[src/rtl/mos6502_decoder_wb_sweeper_pkg.sv]
// Shared types and helpers for the 6502 decoder Wishbone sweeper.
// MOS6502_SWEEP_SINGLE_STEP_EN adds the PAUSE state used by single-step mode.
package mos6502_decoder_wb_sweeper_pkg;

  typedef enum logic [3:0] {
    ST_IDLE,
    ST_WR_INSTR,
    ST_RD_LOW,
    ST_RD_MID,
    ST_RD_HI,
    ST_GAP,
    ST_NEXT,
    ST_DONE,
    ST_ERROR
`ifdef MOS6502_SWEEP_SINGLE_STEP_EN
    , ST_PAUSE
`endif
  } state_t;

  localparam logic [31:0] INSTR_OFF = 32'h0;
  localparam logic [31:0] LOW_OFF   = 32'h4;
  localparam logic [31:0] MID_OFF   = 32'h8;
  localparam logic [31:0] HI_OFF    = 32'hC;
  localparam int          DECODE_W  = 66;

  function automatic logic [31:0] sig_next(input logic [31:0] sig, input logic [31:0] w);
    return {sig[30:0], sig[31]} ^ w;
  endfunction

  function automatic logic [31:0] reg_offset(input state_t kind);
    case (kind)
      ST_RD_LOW: return LOW_OFF;
      ST_RD_MID: return MID_OFF;
      ST_RD_HI:  return HI_OFF;
      default:   return INSTR_OFF;
    endcase
  endfunction

  // Transfer that follows a completed one within a single opcode.
  function automatic state_t next_xfer(input state_t kind);
    case (kind)
      ST_WR_INSTR: return ST_RD_LOW;
      ST_RD_LOW:   return ST_RD_MID;
      ST_RD_MID:   return ST_RD_HI;
      default:     return ST_NEXT;
    endcase
  endfunction

endpackage

[src/rtl/mos6502_decoder_wb_sweeper_if.sv]
// Wishbone initiator/target bundle between the sweeper and the decoder register block.
interface mos6502_decoder_wb_sweeper_if;
  logic        cyc;
  logic        stb;
  logic        we;
  logic [3:0]  sel;
  logic [31:0] adr;
  logic [31:0] dat_w;
  logic [31:0] dat_r;
  logic        ack;

  modport master (output cyc, stb, we, sel, adr, dat_w, input dat_r, ack);
  modport slave  (input cyc, stb, we, sel, adr, dat_w, output dat_r, ack);
endinterface

[src/rtl/mos6502_decoder_wb_sweeper_wb_master_xfer.sv]
// Single Wishbone transfer engine: ack timeout, one idle cycle after every ack, read capture.
module wb_master_xfer #(
  parameter int TIMEOUT_CYCLES = 16
) (
  input  logic        clk,
  input  logic        rst_n,
  input  logic        go,
  input  logic        go_we,
  input  logic [31:0] go_adr,
  input  logic [31:0] go_dat,
  mos6502_decoder_wb_sweeper_if.master bus,
  output logic        idle,
  output logic        ack_hit,
  output logic        timeout,
  output logic [31:0] rdata
);

  typedef enum logic [1:0] {X_IDLE, X_BUS, X_GAP} xstate_t;

  localparam int                CNT_W    = $clog2(TIMEOUT_CYCLES + 1);
  localparam logic [CNT_W-1:0]  CNT_LAST = CNT_W'(TIMEOUT_CYCLES - 1);

  xstate_t          xstate_reg;
  logic             active_reg;
  logic             we_reg;
  logic [3:0]       sel_reg;
  logic [31:0]      adr_reg;
  logic [31:0]      dat_reg;
  logic [31:0]      rdata_reg;
  logic [CNT_W-1:0] cnt_reg;

  assign bus.cyc   = active_reg;
  assign bus.stb   = active_reg;
  assign bus.we    = we_reg;
  assign bus.sel   = sel_reg;
  assign bus.adr   = adr_reg;
  assign bus.dat_w = dat_reg;

  assign idle    = (xstate_reg == X_IDLE);
  assign ack_hit = (xstate_reg == X_BUS) && bus.ack;
  assign timeout = (xstate_reg == X_BUS) && !bus.ack && (cnt_reg == CNT_LAST);
  assign rdata   = rdata_reg;

  always_ff @(posedge clk or negedge rst_n) begin
    if (!rst_n) begin
      xstate_reg <= X_IDLE;
      active_reg <= 1'b0;
      we_reg     <= 1'b0;
      sel_reg    <= 4'h0;
      adr_reg    <= 32'h0;
      dat_reg    <= 32'h0;
      rdata_reg  <= 32'h0;
      cnt_reg    <= '0;
    end else begin
      case (xstate_reg)
        // The gap cycle may launch the next transfer, so exactly one idle cycle separates them.
        X_IDLE, X_GAP: begin
          if (go) begin
            active_reg <= 1'b1;
            we_reg     <= go_we;
            sel_reg    <= 4'hF;
            adr_reg    <= go_adr;
            dat_reg    <= go_dat;
            cnt_reg    <= '0;
            xstate_reg <= X_BUS;
          end else begin
            xstate_reg <= X_IDLE;
          end
        end
        X_BUS: begin
          if (bus.ack) begin
            active_reg <= 1'b0;
            we_reg     <= 1'b0;
            sel_reg    <= 4'h0;
            if (!we_reg) rdata_reg <= bus.dat_r;
            xstate_reg <= X_GAP;
          end else if (cnt_reg == CNT_LAST) begin
            active_reg <= 1'b0;
            we_reg     <= 1'b0;
            sel_reg    <= 4'h0;
            xstate_reg <= X_IDLE;
          end else begin
            cnt_reg <= cnt_reg + 1'b1;
          end
        end
        default: xstate_reg <= X_IDLE;
      endcase
    end
  end

endmodule

[src/rtl/mos6502_decoder_wb_sweeper.sv]
// Sweeps an opcode range through the decoder register block and signs the 66-bit decodes.
// MOS6502_SWEEP_SINGLE_STEP_EN adds step_i and a PAUSE between opcodes.
module mos6502_decoder_wb_sweeper
  import mos6502_decoder_wb_sweeper_pkg::*;
#(
  parameter logic [31:0] BASE_ADDR      = 32'h3000_0000,
  parameter int          TIMEOUT_CYCLES = 16
) (
  input  logic                wb_clk_i,
  input  logic                wb_rst_i,
  input  logic                start_i,
  input  logic [7:0]          op_first_i,
  input  logic [7:0]          op_last_i,
`ifdef MOS6502_SWEEP_SINGLE_STEP_EN
  input  logic                step_i,
`endif
  output logic                busy_o,
  output logic                done_o,
  output logic                error_o,
  output logic [7:0]          cur_opcode_o,
  output logic [DECODE_W-1:0] last_decoded_o,
  output logic                result_valid_o,
  output logic [31:0]         signature_o,
  output logic [8:0]          nonzero_count_o,
  mos6502_decoder_wb_sweeper_if.master wbm
);

  state_t              state_reg;
  state_t              gap_from_reg;
  logic [7:0]          last_reg;
  logic [7:0]          cur_opcode_reg;
  logic                busy_reg;
  logic                done_reg;
  logic                error_reg;
  logic                result_valid_reg;
  logic [DECODE_W-1:0] last_decoded_reg;
  logic [31:0]         sig_reg;
  logic [8:0]          nonzero_reg;
  logic [31:0]         low_reg;
  logic [31:0]         mid_reg;

  logic                go;
  state_t              go_kind;
  logic [7:0]          go_op;
  logic                xfer_idle;
  logic                ack_hit;
  logic                timeout;
  logic [31:0]         rdata;
  logic [DECODE_W-1:0] decode_now;

  assign decode_now = {rdata[1:0], mid_reg, low_reg};

  // Launch requests: fresh transfer from an idle engine, or chained from the gap/NEXT cycle.
  always_comb begin
    go      = 1'b0;
    go_kind = ST_WR_INSTR;
    go_op   = cur_opcode_reg;
    case (state_reg)
      ST_WR_INSTR, ST_RD_LOW, ST_RD_MID, ST_RD_HI: begin
        go      = xfer_idle;
        go_kind = state_reg;
      end
      ST_GAP: begin
        go      = 1'b1;
        go_kind = next_xfer(gap_from_reg);
      end
`ifndef MOS6502_SWEEP_SINGLE_STEP_EN
      ST_NEXT: begin
        go      = (cur_opcode_reg != last_reg);
        go_kind = ST_WR_INSTR;
        go_op   = cur_opcode_reg + 8'd1;
      end
`endif
      default: ;
    endcase
  end

  wb_master_xfer #(.TIMEOUT_CYCLES(TIMEOUT_CYCLES)) u_xfer (
    .clk     (wb_clk_i),
    .rst_n   (wb_rst_i),
    .go      (go),
    .go_we   (go_kind == ST_WR_INSTR),
    .go_adr  (BASE_ADDR + reg_offset(go_kind)),
    .go_dat  ({24'h0, go_op}),
    .bus     (wbm),
    .idle    (xfer_idle),
    .ack_hit (ack_hit),
    .timeout (timeout),
    .rdata   (rdata)
  );

  always_ff @(posedge wb_clk_i or negedge wb_rst_i) begin
    if (!wb_rst_i) begin
      state_reg        <= ST_IDLE;
      gap_from_reg     <= ST_IDLE;
      last_reg         <= 8'h0;
      cur_opcode_reg   <= 8'h0;
      busy_reg         <= 1'b0;
      done_reg         <= 1'b0;
      error_reg        <= 1'b0;
      result_valid_reg <= 1'b0;
      last_decoded_reg <= '0;
      sig_reg          <= 32'h0;
      nonzero_reg      <= 9'h0;
      low_reg          <= 32'h0;
      mid_reg          <= 32'h0;
    end else begin
      done_reg         <= 1'b0;
      result_valid_reg <= 1'b0;
      case (state_reg)
        ST_IDLE, ST_ERROR: begin
          if (start_i) begin
            last_reg       <= op_last_i;
            cur_opcode_reg <= op_first_i;
            sig_reg        <= 32'h0;
            nonzero_reg    <= 9'h0;
            error_reg      <= 1'b0;
            busy_reg       <= 1'b1;
            state_reg      <= ST_WR_INSTR;
          end
        end
        ST_WR_INSTR, ST_RD_LOW, ST_RD_MID, ST_RD_HI: begin
          if (ack_hit) begin
            gap_from_reg <= state_reg;
            state_reg    <= (state_reg == ST_RD_HI) ? ST_NEXT : ST_GAP;
          end else if (timeout) begin
            error_reg <= 1'b1;
            busy_reg  <= 1'b0;
            state_reg <= ST_ERROR;
          end
        end
        ST_GAP: begin
          if (gap_from_reg == ST_RD_LOW) begin
            low_reg <= rdata;
            sig_reg <= sig_next(sig_reg, rdata);
          end else if (gap_from_reg == ST_RD_MID) begin
            mid_reg <= rdata;
            sig_reg <= sig_next(sig_reg, rdata);
          end
          state_reg <= next_xfer(gap_from_reg);
        end
        ST_NEXT: begin
          sig_reg          <= sig_next(sig_reg, {30'h0, rdata[1:0]});
          last_decoded_reg <= decode_now;
          result_valid_reg <= 1'b1;
          if (decode_now != '0) nonzero_reg <= nonzero_reg + 9'd1;
          if (cur_opcode_reg == last_reg) begin
            done_reg  <= 1'b1;
            busy_reg  <= 1'b0;
            state_reg <= ST_DONE;
          end else begin
            cur_opcode_reg <= cur_opcode_reg + 8'd1;
`ifdef MOS6502_SWEEP_SINGLE_STEP_EN
            state_reg      <= ST_PAUSE;
`else
            state_reg      <= ST_WR_INSTR;
`endif
          end
        end
`ifdef MOS6502_SWEEP_SINGLE_STEP_EN
        ST_PAUSE: begin
          if (step_i) state_reg <= ST_WR_INSTR;
        end
`endif
        ST_DONE: state_reg <= ST_IDLE;
        default: state_reg <= ST_IDLE;
      endcase
    end
  end

  assign busy_o          = busy_reg;
  assign done_o          = done_reg;
  assign error_o         = error_reg;
  assign cur_opcode_o    = cur_opcode_reg;
  assign last_decoded_o  = last_decoded_reg;
  assign result_valid_o  = result_valid_reg;
  assign signature_o     = sig_reg;
  assign nonzero_count_o = nonzero_reg;

endmodule

[src/flat_wrapper.sv]
// flat-port wrapper written by rule: the top's interface ports become plain ports
module mos6502_decoder_wb_sweeper_flat import mos6502_decoder_wb_sweeper_pkg::*;
#(
  parameter logic [31:0] BASE_ADDR      = 32'h3000_0000,
  parameter int          TIMEOUT_CYCLES = 16
)
  (wb_clk_i, wb_rst_i, start_i, op_first_i, op_last_i, busy_o, done_o, error_o, cur_opcode_o, last_decoded_o, result_valid_o, signature_o, nonzero_count_o, wbm_cyc, wbm_stb, wbm_we, wbm_sel, wbm_adr, wbm_dat_w, wbm_dat_r, wbm_ack);
  mos6502_decoder_wb_sweeper_if wbm_i ();
  input  logic wb_clk_i;
  input  logic wb_rst_i;
  input  logic start_i;
  input  logic [7:0] op_first_i;
  input  logic [7:0] op_last_i;
  output logic busy_o;
  output logic done_o;
  output logic error_o;
  output logic [7:0] cur_opcode_o;
  output logic [DECODE_W-1:0] last_decoded_o;
  output logic result_valid_o;
  output logic [31:0] signature_o;
  output logic [8:0] nonzero_count_o;
  output wire logic [$bits(wbm_i.cyc)-1:0] wbm_cyc;
  output wire logic [$bits(wbm_i.stb)-1:0] wbm_stb;
  output wire logic [$bits(wbm_i.we)-1:0] wbm_we;
  output wire logic [$bits(wbm_i.sel)-1:0] wbm_sel;
  output wire logic [$bits(wbm_i.adr)-1:0] wbm_adr;
  output wire logic [$bits(wbm_i.dat_w)-1:0] wbm_dat_w;
  input wire logic [$bits(wbm_i.dat_r)-1:0] wbm_dat_r;
  input wire logic [$bits(wbm_i.ack)-1:0] wbm_ack;
  assign wbm_cyc = wbm_i.cyc;
  assign wbm_stb = wbm_i.stb;
  assign wbm_we = wbm_i.we;
  assign wbm_sel = wbm_i.sel;
  assign wbm_adr = wbm_i.adr;
  assign wbm_dat_w = wbm_i.dat_w;
  assign wbm_i.dat_r = wbm_dat_r;
  assign wbm_i.ack = wbm_ack;
  mos6502_decoder_wb_sweeper #(.BASE_ADDR(BASE_ADDR), .TIMEOUT_CYCLES(TIMEOUT_CYCLES)) u_core (.wb_clk_i(wb_clk_i), .wb_rst_i(wb_rst_i), .start_i(start_i), .op_first_i(op_first_i), .op_last_i(op_last_i), .busy_o(busy_o), .done_o(done_o), .error_o(error_o), .cur_opcode_o(cur_opcode_o), .last_decoded_o(last_decoded_o), .result_valid_o(result_valid_o), .signature_o(signature_o), .nonzero_count_o(nonzero_count_o), .wbm(wbm_i));
endmodule
[config.mk]
export PLATFORM = asap7
export DESIGN_NAME = mos6502_decoder_wb_sweeper_flat
export DESIGN_NICKNAME = d
export VERILOG_FILES = /design/src/rtl/mos6502_decoder_wb_sweeper_pkg.sv /design/src/rtl/mos6502_decoder_wb_sweeper_if.sv /design/src/rtl/mos6502_decoder_wb_sweeper_wb_master_xfer.sv /design/src/rtl/mos6502_decoder_wb_sweeper.sv /design/src/flat_wrapper.sv
export SDC_FILE = /design/constraint.sdc
export NUM_CORES = 1
export LEC_CHECK = 0
export BUFFER_PORTS_ARGS = -buffer_cell BUFx4_ASAP7_75t_R
export CAP_MARGIN = 30
export CORE_UTILIZATION = 24
export CORNER = TC
export CTS_BUF_LIST = BUFx4_ASAP7_75t_R BUFx8_ASAP7_75t_R
export CTS_CLUSTER_DIAMETER = 25
export DETAILED_ROUTE_END_ITERATION = 7
export HOLD_SLACK_MARGIN = 12.0
export PLACE_DENSITY = 0.53
export SLEW_MARGIN = 20
export SYNTH_ARGS = -nofsm -noshare
export SYNTH_HDL_FRONTEND = slang
export SYNTH_SLANG_ARGS = --single-unit
[constraint.sdc]
# times in ps, capacitances in fF
create_clock -name wb_clk_i -period 470 [get_ports wb_clk_i]
set_input_delay 23.5 -clock wb_clk_i [delete_from_list [all_inputs] [get_ports wb_clk_i]]
set_output_delay 23.5 -clock wb_clk_i [all_outputs]
set_load 2 [all_outputs]
# ---- Yosys cells after proc, flatten, opt, wreduce, memory -nomap -nowiden
# Index checks and enable logic that the tools add are counted.
dict set report classes {
  addsub 4
  eq_ne 31
  muxes 51
  bitwise_logic 4
  reduce_logical 29
}
# operator count
set ops {}
lappend ops {{$mux W32} 3}
lappend ops {{$pmux W32 S3} 1}
lappend ops {{$reduce_bool A66 Y1} 1}
lappend ops {{$xor A32 B2 Y32} 1}
lappend ops {{$xor A32 B32 Y32} 1}
lappend ops {{$add A30 B4 Y31 const A} 1}
lappend ops {{$eq A4 B2 Y1 const B} 6}
lappend ops {{$mux W4} 6}
lappend ops {{$mux W8} 3}
lappend ops {{$mux W9} 2}
lappend ops {{$pmux W9 S2} 1}
lappend ops {{$reduce_and A3 Y1} 6}
lappend ops {{$eq A4 B3 Y1 const B} 4}
lappend ops {{$pmux W4 S2} 2}
lappend ops {{$pmux W4 S4} 1}
lappend ops {{$pmux W8 S2} 1}
lappend ops {{$mux W1} 15}
lappend ops {{$mux W5} 3}
lappend ops {{$eq A4 B1 Y1 const B} 3}
lappend ops {{$pmux W4 S3} 1}
lappend ops {{$ne A2 B2 Y1 const B} 5}
lappend ops {{$pmux W5 S2} 1}
lappend ops {{$reduce_and A2 Y1} 5}
lappend ops {{$add A9 B1 Y9 const B} 1}
lappend ops {{28 further kinds} 45}
dict set report totals {
  reg_bits 284
  in_bits 52
}

# ---- Logic depth before layout (Yosys ltp)
# Gate-level depths: netlist of run 1.
dict set report logic_depth {
  depth_word 6
  mapped_depth 8
  depth_no_buf 6
}

# ---- Modules after synthesis
# From an unflattened synthesis of run 1, not the netlist that was laid out.
dict set report hier_totals {
  cells_unflattened 1500
  hier_area_um2 218.802
}
# module instances cells_per_inst area_per_inst_um2 seq_area_each_um2
set by_module_without_submodules {}
lappend by_module_without_submodules {mos6502_decoder_wb_sweeper 1 1029 151.195 75.437}
lappend by_module_without_submodules {wb_master_xfer 1 471 67.607 39.803}

# ---- Worst setup path after synthesis of run 1
# No wires, ideal clock.
dict set report synth_path {
  path_type {register to register}
  start {reg u_core.state_reg[0]}
  end {reg u_core.sig_reg[23] (netlist: u_core.signature_o[23])}
  setup_ps 25.6
  arrival_time_ps 268.8
  setup_slack_ps 175.6
  stages_incl_launch_ff 8
  n_path_buf 2
  period_less_slack_ps 294.4
  cell_sequence {DFFASRHQNx1 BUFx3 INVx2 AND4x2 AO221x2 NAND2x2 BUFx3 AOI21x1}
}
dict set report synth_via {
  elab_chain_cells 4
}
# element line_no
set synth_rtl {}
lappend synth_rtl {{start, declared} mos6502_decoder_wb_sweeper.sv:28} ;# state_t state_reg;
lappend synth_rtl {{start signal, assigned} mos6502_decoder_wb_sweeper.sv:125} ;# state_reg <= (state_reg == ST_RD_HI) ? ST_NEXT : ST_GAP;
lappend synth_rtl {{start signal, assigned} mos6502_decoder_wb_sweeper.sv:140} ;# state_reg <= next_xfer(gap_from_reg);
lappend synth_rtl {{$eq A4 B4 Y1 or $logic_not A4 Y1 (tied branches)} mos6502_decoder_wb_sweeper.sv:110} ;# case (state_reg)
lappend synth_rtl {{$reduce_or A2 Y1} mos6502_decoder_wb_sweeper.sv:110}
lappend synth_rtl {{$ne A2 B2 Y1 (no line) or $reduce_bool A3 Y1 (tied branches)} -}
lappend synth_rtl {{$reduce_and A3 Y1 (no line)} -}
lappend synth_rtl {{end signal, assigned} mos6502_decoder_wb_sweeper.sv:135} ;# sig_reg <= sig_next(sig_reg, rdata);
lappend synth_rtl {{end signal, assigned} mos6502_decoder_wb_sweeper.sv:138} ;# sig_reg <= sig_next(sig_reg, rdata);
lappend synth_rtl {{end signal, assigned} mos6502_decoder_wb_sweeper.sv:143} ;# sig_reg <= sig_next(sig_reg, {30'h0, rdata[1:0]});
lappend synth_rtl {{end, declared} mos6502_decoder_wb_sweeper.sv:37} ;# logic [31:0] sig_reg;
# Parallel ways exist; a longest one is shown, timed or not.
# A chain may end at the register's enable or synchronous reset.

# ---- Worst setup path in the final report of run 1
dict set report layout_path {
  start {reg u_core.state_reg[1]}
  end {reg u_core.sig_reg[24] (netlist: u_core.signature_o[24])}
}
# Same word-level chain as after synthesis.

==> flow_summary.ini, run 1 <==
[synth]
synth_sequential_area_ratio_pct = 51.0
postSynthCellCount = 1261
async_flop_share_pct = 100
ys_warn_count = 1
postSynthAreaPerCell_sq_um = 0.148
synth.lib_cells_used.distinct = 43
synth_area_sq_um = 187
synth_ff_type = DFFASRHQNx1_ASAP7_75t_R
synth-seq-cells = 251

[global_routing]
grt_pass1_vias = 12700
globalRouteOverflowTotal = 0
first_pass_grt_wire_length_mm = 7.52
globalRouteTotalUtil_pct = 6.69
grt_start_max_net_pins = 107

[status]
status = complete, no violations

[die]
start_util_pct = 24.1
fp.dieArea_sq_um = 894
die_width_microns = 29.9
design.core.area_sq_um = 775
fp-row-count = 103
dieHeight_microns = 29.9
ios = 242

[timing]
report.final.slew_viol_count = 0
final.period_utilization_pct = 89.0
min_period_ps = 418
fin_skew_ps = 6.01
fmaxAchievable_mhz = 2390
finalHoldWorstSlack_ps = 11.6
finalSetupViolCount = 0
grt_setup_unrepaired = no
setup_tns_ps = 0
number_of_endpoints_with_negative_hold_slack_in_the_final_report = 0
max_slew.worst_pin.slew_ps = 192
max-slew-margin-rel_pct = 39.9

[critical_path]
cp_max_fanout = 46
path_cells = NOR2x1, NAND2x2, INVx4, AO221x2, NAND2x2, OA21x2
crit_slowest_cell = DFFASRHQNx1_ASAP7_75t_R
reg2reg_setup_slack_ps = 52
timing.critical_path.slowest_cell_delay_ps = 95
path_common_cell = NAND2x2_ASAP7_75t_R
crit_path_start_kind = flip-flop
cp.arrival_ps = 487
timing.critical_path.required_ps = 539
criticalPathCategory = flip-flop to flip-flop
timing.critical_path.from = u_core.state_reg[1]$_DFFE_PN0P_
worst_r2r_startpoint = u_core.state_reg[1]$_DFFE_PN0P_
worst_setup_path_end_kind = flip-flop

[clocking]
ctsHtreeMaxLevel = 1
cts_tree = built
cts_hold_buffers = 171
insertion_delay_ps = 87
cts_sinks = 251
path_clk_slew_ps = 15
cts_made_buffers = 30
clock_tree.root_cell = BUFx8_ASAP7_75t_R
clock_path_buffers = 3
postCtsSetupRepairBufs = 0

[placement]
hpwl_mm = 3.75
numPortBuffers = 189
placedCellCount = 1901
routabilityCongestion = 0.571

[power]
static-leakage-power_uw = 0.165
power_density_nw_per_um2 = 15100
ir_drop_mv = 3.51

[final_layout]
largest_reg_flops = 66
num-fill-cells = 3647
final_net_count = 1907
diodes = 0
area_delta_synth_final_pct = 28.4
drive_above_1_share_pct = 38.1
finish.cell_count_without_fillers = 2135

[route]
route.detailed.drc = 0
dr_wl_m4_microns = 379
route.final.wire_length_mm = 5.08
detailroute.via_count = 14000
drt-initial-drc-count = 375
route.m3.wl_mm = 2.44
post_drt_via_cell_ratio = 6.57
antenna_left = 0
drt_first_pass_iters = 4
drt-wirelength-per-cell_microns = 2.38
wl_m2_mm = 2.07

[flow_run]
drv_cap = 0

[hold_path]
type_of_the_worst_min_delay_path = input pin to asynchronous set/reset pin
## placed cells by master, fill, tap and decap left out, drive strengths merged, types with 31 or more instances in the layout
master	count
AOI21	37
BUF	438
AO21	72
OA211	59
NOR2	53
AND4	33
DFFASRHQN	251
AOI22	31
TIEHI	251
OA21	144
NAND2	113
TIELO	52
INV	186
## logic make-up (layout without fill, tap and decap cells)
| kind of cell | count (synthesis) | count (layout) | synth area share (%) |
|---|---|---|---|
| buffers and inverters | 309 | 624 | 10.0 |
| AOI/OAI and AO/OA | 378 | 378 | 22.3 |
| DFF | 251 | 251 | 51.0 |
| xor gates and xnor gates | 23 | 23 | 1.98 |
| and+or+nand+nor | 298 | 298 | 14.7 |
| other | 2 | 303 | 0.0468 |
## area by class of cell
cell class	count	area (sq um)	area share, %
flip-flops and latches	251	95.1	39.7
multi-input cells	699	72.8	30.4
clock inverters	6	0.365	0.152
tie cells	303	13.3	5.53
inverters	180	7.95	3.31
repair buffers	390	34.9	14.6
well taps	258	7.52	3.14
clock buffers	48	7.81	3.26
## power breakdown
| part | internal [uW] | switching, uW | total [uW] |
|---|---|---|---|
| logic | 943 | 804 | 1750 |
| clock network | 319 | 228 | 547 |
| registers | 1010 | 306 | 1320 |
## routing by layer
metal | global-route usage (%) | vias to the layer above | share of wire (%)
M1 | - | 5065 | -
M4 | 1.72 | 214 | 7.5
M6 | 0 | 2 | 0
M3 | 13.4 | 781 | 48
M2 | 15.9 | 7968 | 41
M5 | 1.64 | 2 | 3.7
M7 | 0 | - | 0
## critical path: cells and delay by family, from the launching register on
kind	cells	cell delay (ps)
buffers and inverters	1	29
DFF	1	95
AOI/OAI and AO/OA	2	108
and+or+nand+nor	3	157
## Yosys cell counts, types with 2 or more instances
cell type	instances	area (sq um)
XNOR2x2_ASAP7_75t_R	16	2.57
AO22x1_ASAP7_75t_R	4	0.525
XOR2x2_ASAP7_75t_R	7	1.12
OR2x2_ASAP7_75t_R	8	0.700
OR5x1_ASAP7_75t_R	4	0.467
OR4x1_ASAP7_75t_R	9	0.919
OAI21x1_ASAP7_75t_R	6	0.700
NOR2x1_ASAP7_75t_R	53	4.64
AO221x1_ASAP7_75t_R	9	1.31
BUFx2_ASAP7_75t_R	93	6.78
BUFx6f_ASAP7_75t_R	6	0.875
AOI21x1_ASAP7_75t_R	37	4.32
NAND3x1_ASAP7_75t_R	2	0.321
AND2x4_ASAP7_75t_R	2	0.292
OR3x1_ASAP7_75t_R	17	1.49
NAND2x1_ASAP7_75t_R	111	9.71
AND2x2_ASAP7_75t_R	19	1.66
BUFx3_ASAP7_75t_R	23	2.01
NAND2x2_ASAP7_75t_R	2	0.292
OA211x2_ASAP7_75t_R	59	6.88
AO21x1_ASAP7_75t_R	66	5.77
BUFx4f_ASAP7_75t_R	5	0.583
AND5x1_ASAP7_75t_R	9	1.05
DFFASRHQNx1_ASAP7_75t_R	251	95.1
AO21x2_ASAP7_75t_R	6	0.612
AND3x1_ASAP7_75t_R	28	2.45
INVx1_ASAP7_75t_R	177	7.74
INVx2_ASAP7_75t_R	3	0.175
BUFx12f_ASAP7_75t_R	2	0.525
OA21x2_ASAP7_75t_R	144	14.7
AND4x1_ASAP7_75t_R	32	3.27
AO32x1_ASAP7_75t_R	10	1.17
AOI22x1_ASAP7_75t_R	31	4.52
## metrics by stage
stage,total power (uW),worst slack (ps),util [%],area [sq um]
final,3610,51.7,30.9,240
after global routing,3750,37.8,30.9,240
after CTS,3630,51.3,30.9,239
after detailed placement,3000,50.5,28.2,218
after global placement,2990,53.7,28.2,218
after floorplan,2530,176,-,200
## final timing paths
kind                                                          to  cells after the start
max                           u_core.signature_o[24]$_DFFE_PN0P_                      6
min                         u_core.last_decoded_o[6]$_DFFE_PN0P_                      5
max reg2reg                   u_core.signature_o[24]$_DFFE_PN0P_                      6
min reg2reg                u_core.u_xfer.bus.adr[28]$_DFFE_PN0P_                      1
max in group asynchronous      u_core.signature_o[4]$_DFFE_PN0P_                      5
min in group wb_clk_i         u_core.u_xfer.rdata[2]$_DFFE_PN0P_                      5
(Power assumes the default switching activity.)
==> inputs of run 2 (changes only) <==
--- a/config.mk
+++ b/config.mk
@@ -9,7 +9,6 @@
 export CAP_MARGIN = 30
 export CORE_UTILIZATION = 24
 export CORNER = TC
-export CTS_BUF_LIST = BUFx4_ASAP7_75t_R BUFx8_ASAP7_75t_R
 export CTS_CLUSTER_DIAMETER = 25
 export DETAILED_ROUTE_END_ITERATION = 7
 export HOLD_SLACK_MARGIN = 12.0
==> run 2 against run 1 <==
Net effect: sequential power barely moved; setup slack worse by 6.4 ps; die area unchanged; clock skew rose by 2.0 ps; cell count down 2.0%; via count is 1.3% lower; critical path type unchanged.
==> flow_summary.ini, run 2 (synthesis results as in run 1) <==
[critical_path]
path_common_cell = NAND2x2_ASAP7_75t_R
criticalPathCategory = flip-flop to flip-flop
path_cells = NOR2x1, NAND2x2, INVx4, AO221x2, NAND2x2, OA21x2
crit_family = simple AND/OR/NAND/NOR gates
worst-path-buf-inv = 1
reg2reg_setup_slack_ps = 45
timing.critical_path.required_ps = 533
timing.critical_path.slowest_cell_delay_ps = 95
cp.arrival_ps = 487
worst_setup_path_end_kind = flip-flop
cp_max_fanout = 46
crit_path_start_kind = flip-flop
crit_slowest_cell = DFFASRHQNx1_ASAP7_75t_R

[clocking]
cts_sinks = 251
ctsHtreeMaxLevel = 1
clock_tree.root_cell = BUFx8_ASAP7_75t_R
cts_hold_buffers = 165
clock_path_buffers = 3
insertion_delay_ps = 86
postCtsSetupRepairBufs = 0
cts_tree = built
cts_made_buffers = 16
path_clk_slew_ps = 16

[die]
dieHeight_microns = 29.9
design.core.area_sq_um = 775
ios = 242
start_util_pct = 24.1
fp.dieArea_sq_um = 894
fp-row-count = 103
die_width_microns = 29.9

[timing]
report.final.slew_viol_count = 0
setup_tns_ps = 0
max_slew.worst_pin.slew_ps = 192
setup_slack_ps = 45.3
fmaxAchievable_mhz = 2350
final.period_utilization_pct = 90.4
max-slew-margin-rel_pct = 40.1
grt_setup_unrepaired = no
finalSetupViolCount = 0
fin_skew_ps = 8.04
number_of_endpoints_with_negative_hold_slack_in_the_final_report = 0
min_period_ps = 425

[status]
status = complete, no violations

[power]
clkPwrFrac_pct = 13.7
ir_drop_mv = 3.68
power_density_nw_per_um2 = 15000
swShare_pct = 37.8
cellInternalPower_uw = 2210
power.share.sequential_pct = 37.2
combPwrFrac_pct = 49.1
power.switching_uw = 1340
static-leakage-power_uw = 0.162

[placement]
numPortBuffers = 189
dp_slack_ps = 50.5
dpl-instance-area_sq_um = 218
hpwl_mm = 3.75
routabilityCongestion = 0.571

[final_layout]
largest_reg_flops = 66
area_delta_synth_final_pct = 26.8
final_net_count = 1878
layout.cells.most_common_list = 251 x DFFASRHQNx1_ASAP7_75t_R, 251 x TIEHIx1_ASAP7_75t_R, 188 x BUFx4_ASAP7_75t_R
post-route-cell-area_sq_um = 237
diodes = 0
drive_above_1_share_pct = 36.7
num-fill-cells = 3617

[global_routing]
grt_start_max_net_pins = 107
globalRouteTotalUtil_pct = 6.63
first_pass_grt_wire_length_mm = 7.45
grt_pass1_vias = 12600
globalRouteOverflowTotal = 0

[route]
route.final.wire_length_mm = 5.03
post_drt_via_cell_ratio = 6.62
drt_first_pass_iters = 4
drt-initial-drc-count = 368
drt-wirelength-per-cell_microns = 2.40
detailroute.via_count = 13800
route.detailed.drc = 0
antenna_left = 0

[hold_path]
type_of_the_worst_min_delay_path = input pin to asynchronous set/reset pin

[flow_run]
drv_cap = 0
## run 2: cell count changes in the layout (fill, tap and decap cells not counted), sizes merged
cell / before / now
BUF: 438 / 395
CKINVDC: 0 / 1
## run 2: through the flow
step / std cells / total power, uW / hold slack (ps) / utilization [%]
detailed placement: 1901 / 3000 / 45.0 / 28.2
CTS: 2093 / 3570 / 12.1 / 30.6
finish: 2093 / 3550 / 13.0 / 30.6
global placement: 1901 / 2990 / 45.2 / 28.2
floorplan: 1562 / 2530 / 2.34 / -
global route: 2093 / 3680 / 12.6 / 30.6
## run 2: final cells by class
| type | instances | area, sq um | share of cell area (%) |
|---|---|---|---|
| tap | 258 | 7.52 | 3.18 |
| clock inverter | 7 | 0.816 | 0.345 |
| inverter | 180 | 7.95 | 3.36 |
| timing repair buffer | 375 | 33.8 | 14.3 |
| clock buffer | 20 | 5.47 | 2.31 |
| tie | 303 | 13.3 | 5.60 |
| sequential | 251 | 95.1 | 40.2 |
| multi-input combinational | 699 | 72.8 | 30.7 |
## run 2: path summary, 6_finish.rpt
check / depth (start not counted) / from / endpoint
setup / recovery: 6 / u_core.state_reg[1]$_DFFE_PN0P_ / u_core.signature_o[24]$_DFFE_PN0P_
hold / removal: 5 / wb_rst_i / u_core.last_decoded_o[6]$_DFFE_PN0P_
setup reg to reg: 6 / u_core.state_reg[1]$_DFFE_PN0P_ / u_core.signature_o[24]$_DFFE_PN0P_
hold reg to reg: 1 / u_core.u_xfer.bus.adr[28]$_DFFE_PN0P_ / u_core.u_xfer.bus.adr[28]$_DFFE_PN0P_
max in group asynchronous: 5 / wb_rst_i / u_core.u_xfer.rdata[5]$_DFFE_PN0P_
min in group wb_clk_i: 5 / wbm_dat_r[29] / u_core.u_xfer.rdata[29]$_DFFE_PN0P_
## run 2: power by group through the flow
stage,Combinational [uW],Sequential (uW),Clock [uW]
after floorplan,1270,1260,0
after global placement,1660,1330,0
after detailed placement,1670,1330,0
after CTS,1760,1320,494
after global routing,1830,1340,510
final,1740,1320,486
## run 2: tightest hold or removal path, cell delays in order
cell and delay (ps):
BUFx2_ASAP7_75t_R 13, BUFx2_ASAP7_75t_R 16, BUFx2_ASAP7_75t_R 16, BUFx8_ASAP7_75t_R 23, BUFx10_ASAP7_75t_R 38
## run 2: per-layer routing
metal  wire length (microns)  vias to the layer above  track usage (%)  share of wire [%]
M1                         -                     4994                -                  -
M4                       394                      190             1.62                7.8
M2                      2040                     7852             15.9                 41
M3                      2410                      810             13.2                 48
M5                       185                        0             1.62                3.7
M7                         0                        -                0                  0
M6                         0                        0                0                  0
==> inputs of run 3 (changes only) <==
--- a/config.mk
+++ b/config.mk
@@ -5,6 +5,7 @@
 export SDC_FILE = /design/constraint.sdc
 export NUM_CORES = 1
 export LEC_CHECK = 0
+export ABC_AREA = 1
 export BUFFER_PORTS_ARGS = -buffer_cell BUFx4_ASAP7_75t_R
 export CAP_MARGIN = 30
 export CORE_UTILIZATION = 24
@@ -12,7 +13,7 @@
 export CTS_CLUSTER_DIAMETER = 25
 export DETAILED_ROUTE_END_ITERATION = 7
 export HOLD_SLACK_MARGIN = 12.0
-export PLACE_DENSITY = 0.53
+export PLACE_DENSITY = 0.52
 export SLEW_MARGIN = 20
 export SYNTH_ARGS = -nofsm -noshare
 export SYNTH_HDL_FRONTEND = slang
==> run 3 against run 2 <==
Net effect: global-route usage hardly changed; sequential power is 28% lower; power is 18% lower; highest routed layer unchanged; largest cell class unchanged; design area is 3.6% higher; die area is 4.0% higher; clock skew is 2.7 ps higher; synthesized cell count is 11% higher.
==> flow_summary.ini, run 3 <==
[synth]
synth_area_sq_um = 195
postSynthCellCount = 1396
async_flop_share_pct = 100
synth.lib_cells_used.distinct = 31
yosys.cell_count.top_type = DFFASRHQNx1_ASAP7_75t_R
synth_top_cells_by_count = 251 x DFFASRHQNx1_ASAP7_75t_R, 174 x AO21x1_ASAP7_75t_R, 171 x INVx1_ASAP7_75t_R, 170 x NOR2x1_ASAP7_75t_R, 164 x NAND2x1_ASAP7_75t_R
top_cell_type_s_share_of_synthesized_area_pct = 48.9
synth_ff_type = DFFASRHQNx1_ASAP7_75t_R
ys_warn_count = 1
cell_taking_the_most_area_after_synthesis = DFFASRHQNx1_ASAP7_75t_R
synth_sequential_area_ratio_pct = 48.9
postSynthAreaPerCell_sq_um = 0.139
synth-seq-cells = 251
synth.area.top_cells = DFFASRHQNx1_ASAP7_75t_R 49%, AO21x1_ASAP7_75t_R 7.8%, NOR2x1_ASAP7_75t_R 7.6%

[clocking]
clock_tree.root_cell = BUFx8_ASAP7_75t_R
cts_sinks = 251
path_clk_slew_ps = 17
insertion_delay_ps = 90
cts_made_buffers = 17
clock_path_buffers = 3
cts_tree = built
ctsHtreeMaxLevel = 1

[final_layout]
final_net_count = 2000
drive_above_1_share_pct = 27.2
largest_reg_flops = 66
num-fill-cells = 3844
layout.cells.most_common_list = 251 x DFFASRHQNx1_ASAP7_75t_R, 251 x TIEHIx1_ASAP7_75t_R, 188 x BUFx4_ASAP7_75t_R
diodes = 0
area_delta_synth_final_pct = 25.9

[critical_path]
crit_path_start_kind = flip-flop
timing.critical_path.required_ps = 543
criticalPathCategory = flip-flop to flip-flop
worst_setup_path_end_kind = flip-flop
cp.arrival_ps = 486
cp_max_fanout = 18

[status]
status = complete, no violations

[placement]
numPortBuffers = 189
hpwl_mm = 3.88
dp_slack_ps = 88.5
routabilityCongestion = 0.546

[die]
dieHeight_microns = 30.5
ios = 242
fp.dieArea_sq_um = 929
die_width_microns = 30.5
design.core.area_sq_um = 805
fp-row-count = 105
start_util_pct = 24.2

[route]
drt-initial-drc-count = 233
wl_m2_mm = 2.04
detailroute.via_count = 14000
drt_first_pass_iters = 4
route.final.wire_length_mm = 5.18
dr_wl_m4_microns = 411
route.detailed.drc = 0
drt-wirelength-per-cell_microns = 2.33
post_drt_via_cell_ratio = 6.28
route.m3.wl_mm = 2.52
antenna_left = 0

[global_routing]
first_pass_grt_wire_length_mm = 7.66
grt_pass1_vias = 13000
globalRouteOverflowTotal = 0
grt_start_max_net_pins = 91
globalRouteTotalUtil_pct = 6.64

[timing]
setup_tns_ps = 0
number_of_endpoints_with_negative_hold_slack_in_the_final_report = 0
finalSetupViolCount = 0
final.period_utilization_pct = 87.9
setup_slack_ps = 57.0
report.final.slew_viol_count = 0
fin_skew_ps = 10.7
fmaxAchievable_mhz = 2420
grt_setup_unrepaired = no
min_period_ps = 413
max_slew.worst_pin.slew_ps = 231
max-slew-margin-rel_pct = 27.8

[flow_run]
drv_cap = 0

[power]
ir_drop_mv = 5.59
static-leakage-power_uw = 0.184
power_density_nw_per_um2 = 11900

[hold_path]
type_of_the_worst_min_delay_path = input pin to flip-flop
run 3: cell types whose count changed after synthesis, moves of 26 or more:
| cell | delta |
|---|---|
| NOR2x1_ASAP7_75t_R | +117 |
| AO21x1_ASAP7_75t_R | +108 |
| OA21x2_ASAP7_75t_R | -75 |
| OA211x2_ASAP7_75t_R | -59 |
| NAND2x1_ASAP7_75t_R | +53 |
| AND3x1_ASAP7_75t_R | +39 |
| OAI21x1_ASAP7_75t_R | +37 |
| AOI22x1_ASAP7_75t_R | -31 |
| AND4x1_ASAP7_75t_R | -28 |
| XOR2x2_ASAP7_75t_R | +26 |
run 3: what timing repair did:
item                      4_1_cts  5_1_grt
hold endpoints to repair      145        5
setup buffers                   0        0
hold buffers                  149        5
run 3: logic make-up (layout without fill, tap and decap cells):
kind of cell              count (synthesis)  after routing  share of synthesized area [%]
DFF                                     251            251                           48.9
AOI/OAI and AO/OA                       352            352                           18.1
xor gates and xnor gates                 44             44                           3.62
buffers and inverters                   305            567                           9.03
other                                     2            303                         0.0449
and+or+nand+nor                         442            442                           20.3
run 3: area by class of cell:
| cell class | count | area [sq um] | share of cell area [%] |
|---|---|---|---|
| inverters | 176 | 7.80 | 3.18 |
| tie cells | 303 | 13.3 | 5.41 |
| repair buffers | 361 | 32.6 | 13.3 |
| well taps | 263 | 7.67 | 3.13 |
| multi-input cells | 838 | 81.9 | 33.4 |
| flip-flops and latches | 251 | 95.1 | 38.8 |
| clock buffers | 23 | 5.95 | 2.43 |
| clock inverters | 7 | 0.933 | 0.381 |
run 3: path summary, 6_finish.rpt:
check	slack [ps]	start	endpoint	cells past startpoint
setup / recovery	57	u_core.state_reg[0]$_DFFE_PN0P_	u_core.cur_opcode_o[7]$_DFFE_PN0P_	10
hold reg to reg	57	u_core.u_xfer.bus.adr[28]$_DFFE_PN0P_	u_core.u_xfer.bus.adr[28]$_DFFE_PN0P_	1
hold / removal	14	start_i	u_core.state_reg[0]$_DFFE_PN0P_	6
min in group asynchronous	29	wb_rst_i	u_core.last_decoded_o[5]$_DFFE_PN0P_	6
setup reg to reg	57	u_core.state_reg[0]$_DFFE_PN0P_	u_core.cur_opcode_o[7]$_DFFE_PN0P_	10
max in group asynchronous	360	wb_rst_i	u_core.nonzero_count_o[2]$_DFFE_PN0P_	6
run 3: power breakdown:
group	switching [uW]	total [uW]	internal, uW	leakage (uW)
combinational	741	1450	705	0.135
clock	247	521	274	0.0101
sequential	215	944	728	0.0391
run 3: worst max-delay path, stage by stage (launching register included):
cell	delay (ps)
DFFASRHQNx1_ASAP7_75t_R	93
NAND2x2_ASAP7_75t_R	30
NOR2x1_ASAP7_75t_R	24
AND2x4_ASAP7_75t_R	36
NOR2x1_ASAP7_75t_R	29
INVx1_ASAP7_75t_R	24
NAND2x1_ASAP7_75t_R	70
AOI21x1_ASAP7_75t_R	23
BUFx2_ASAP7_75t_R	26
AOI21x1_ASAP7_75t_R	11
BUFx2_ASAP7_75t_R	19
run 3: per-layer routing:
metal | global-route usage [%] | vias up | part of all wire, %
M5 | 1.79 | 0 | 4.0
M1 | - | 5179 | -
M7 | 0 | - | 0
M6 | 0 | 0 | 0
M4 | 1.82 | 188 | 7.9
M2 | 15.3 | 7922 | 39
M3 | 13.5 | 675 | 49
run 3: metrics by stage:
| step | total power, uW | util, % | cells | hold WS (ps) | instance area [sq um] |
|---|---|---|---|---|---|
| 2_1_floorplan | 2050 | - | 1697 | 2.34 | 208 |
| 3_3_place_gp | 2340 | 28.2 | 2038 | 49.2 | 227 |
| 3_5_place_dp | 2350 | 28.2 | 2038 | 47.8 | 227 |
| 4_1_cts | 2930 | 30.4 | 2217 | 12.6 | 245 |
| 5_1_grt | 3030 | 30.4 | 2222 | 12.1 | 245 |
| 6_report | 2910 | 30.4 | 2222 | 14.3 | 245 |
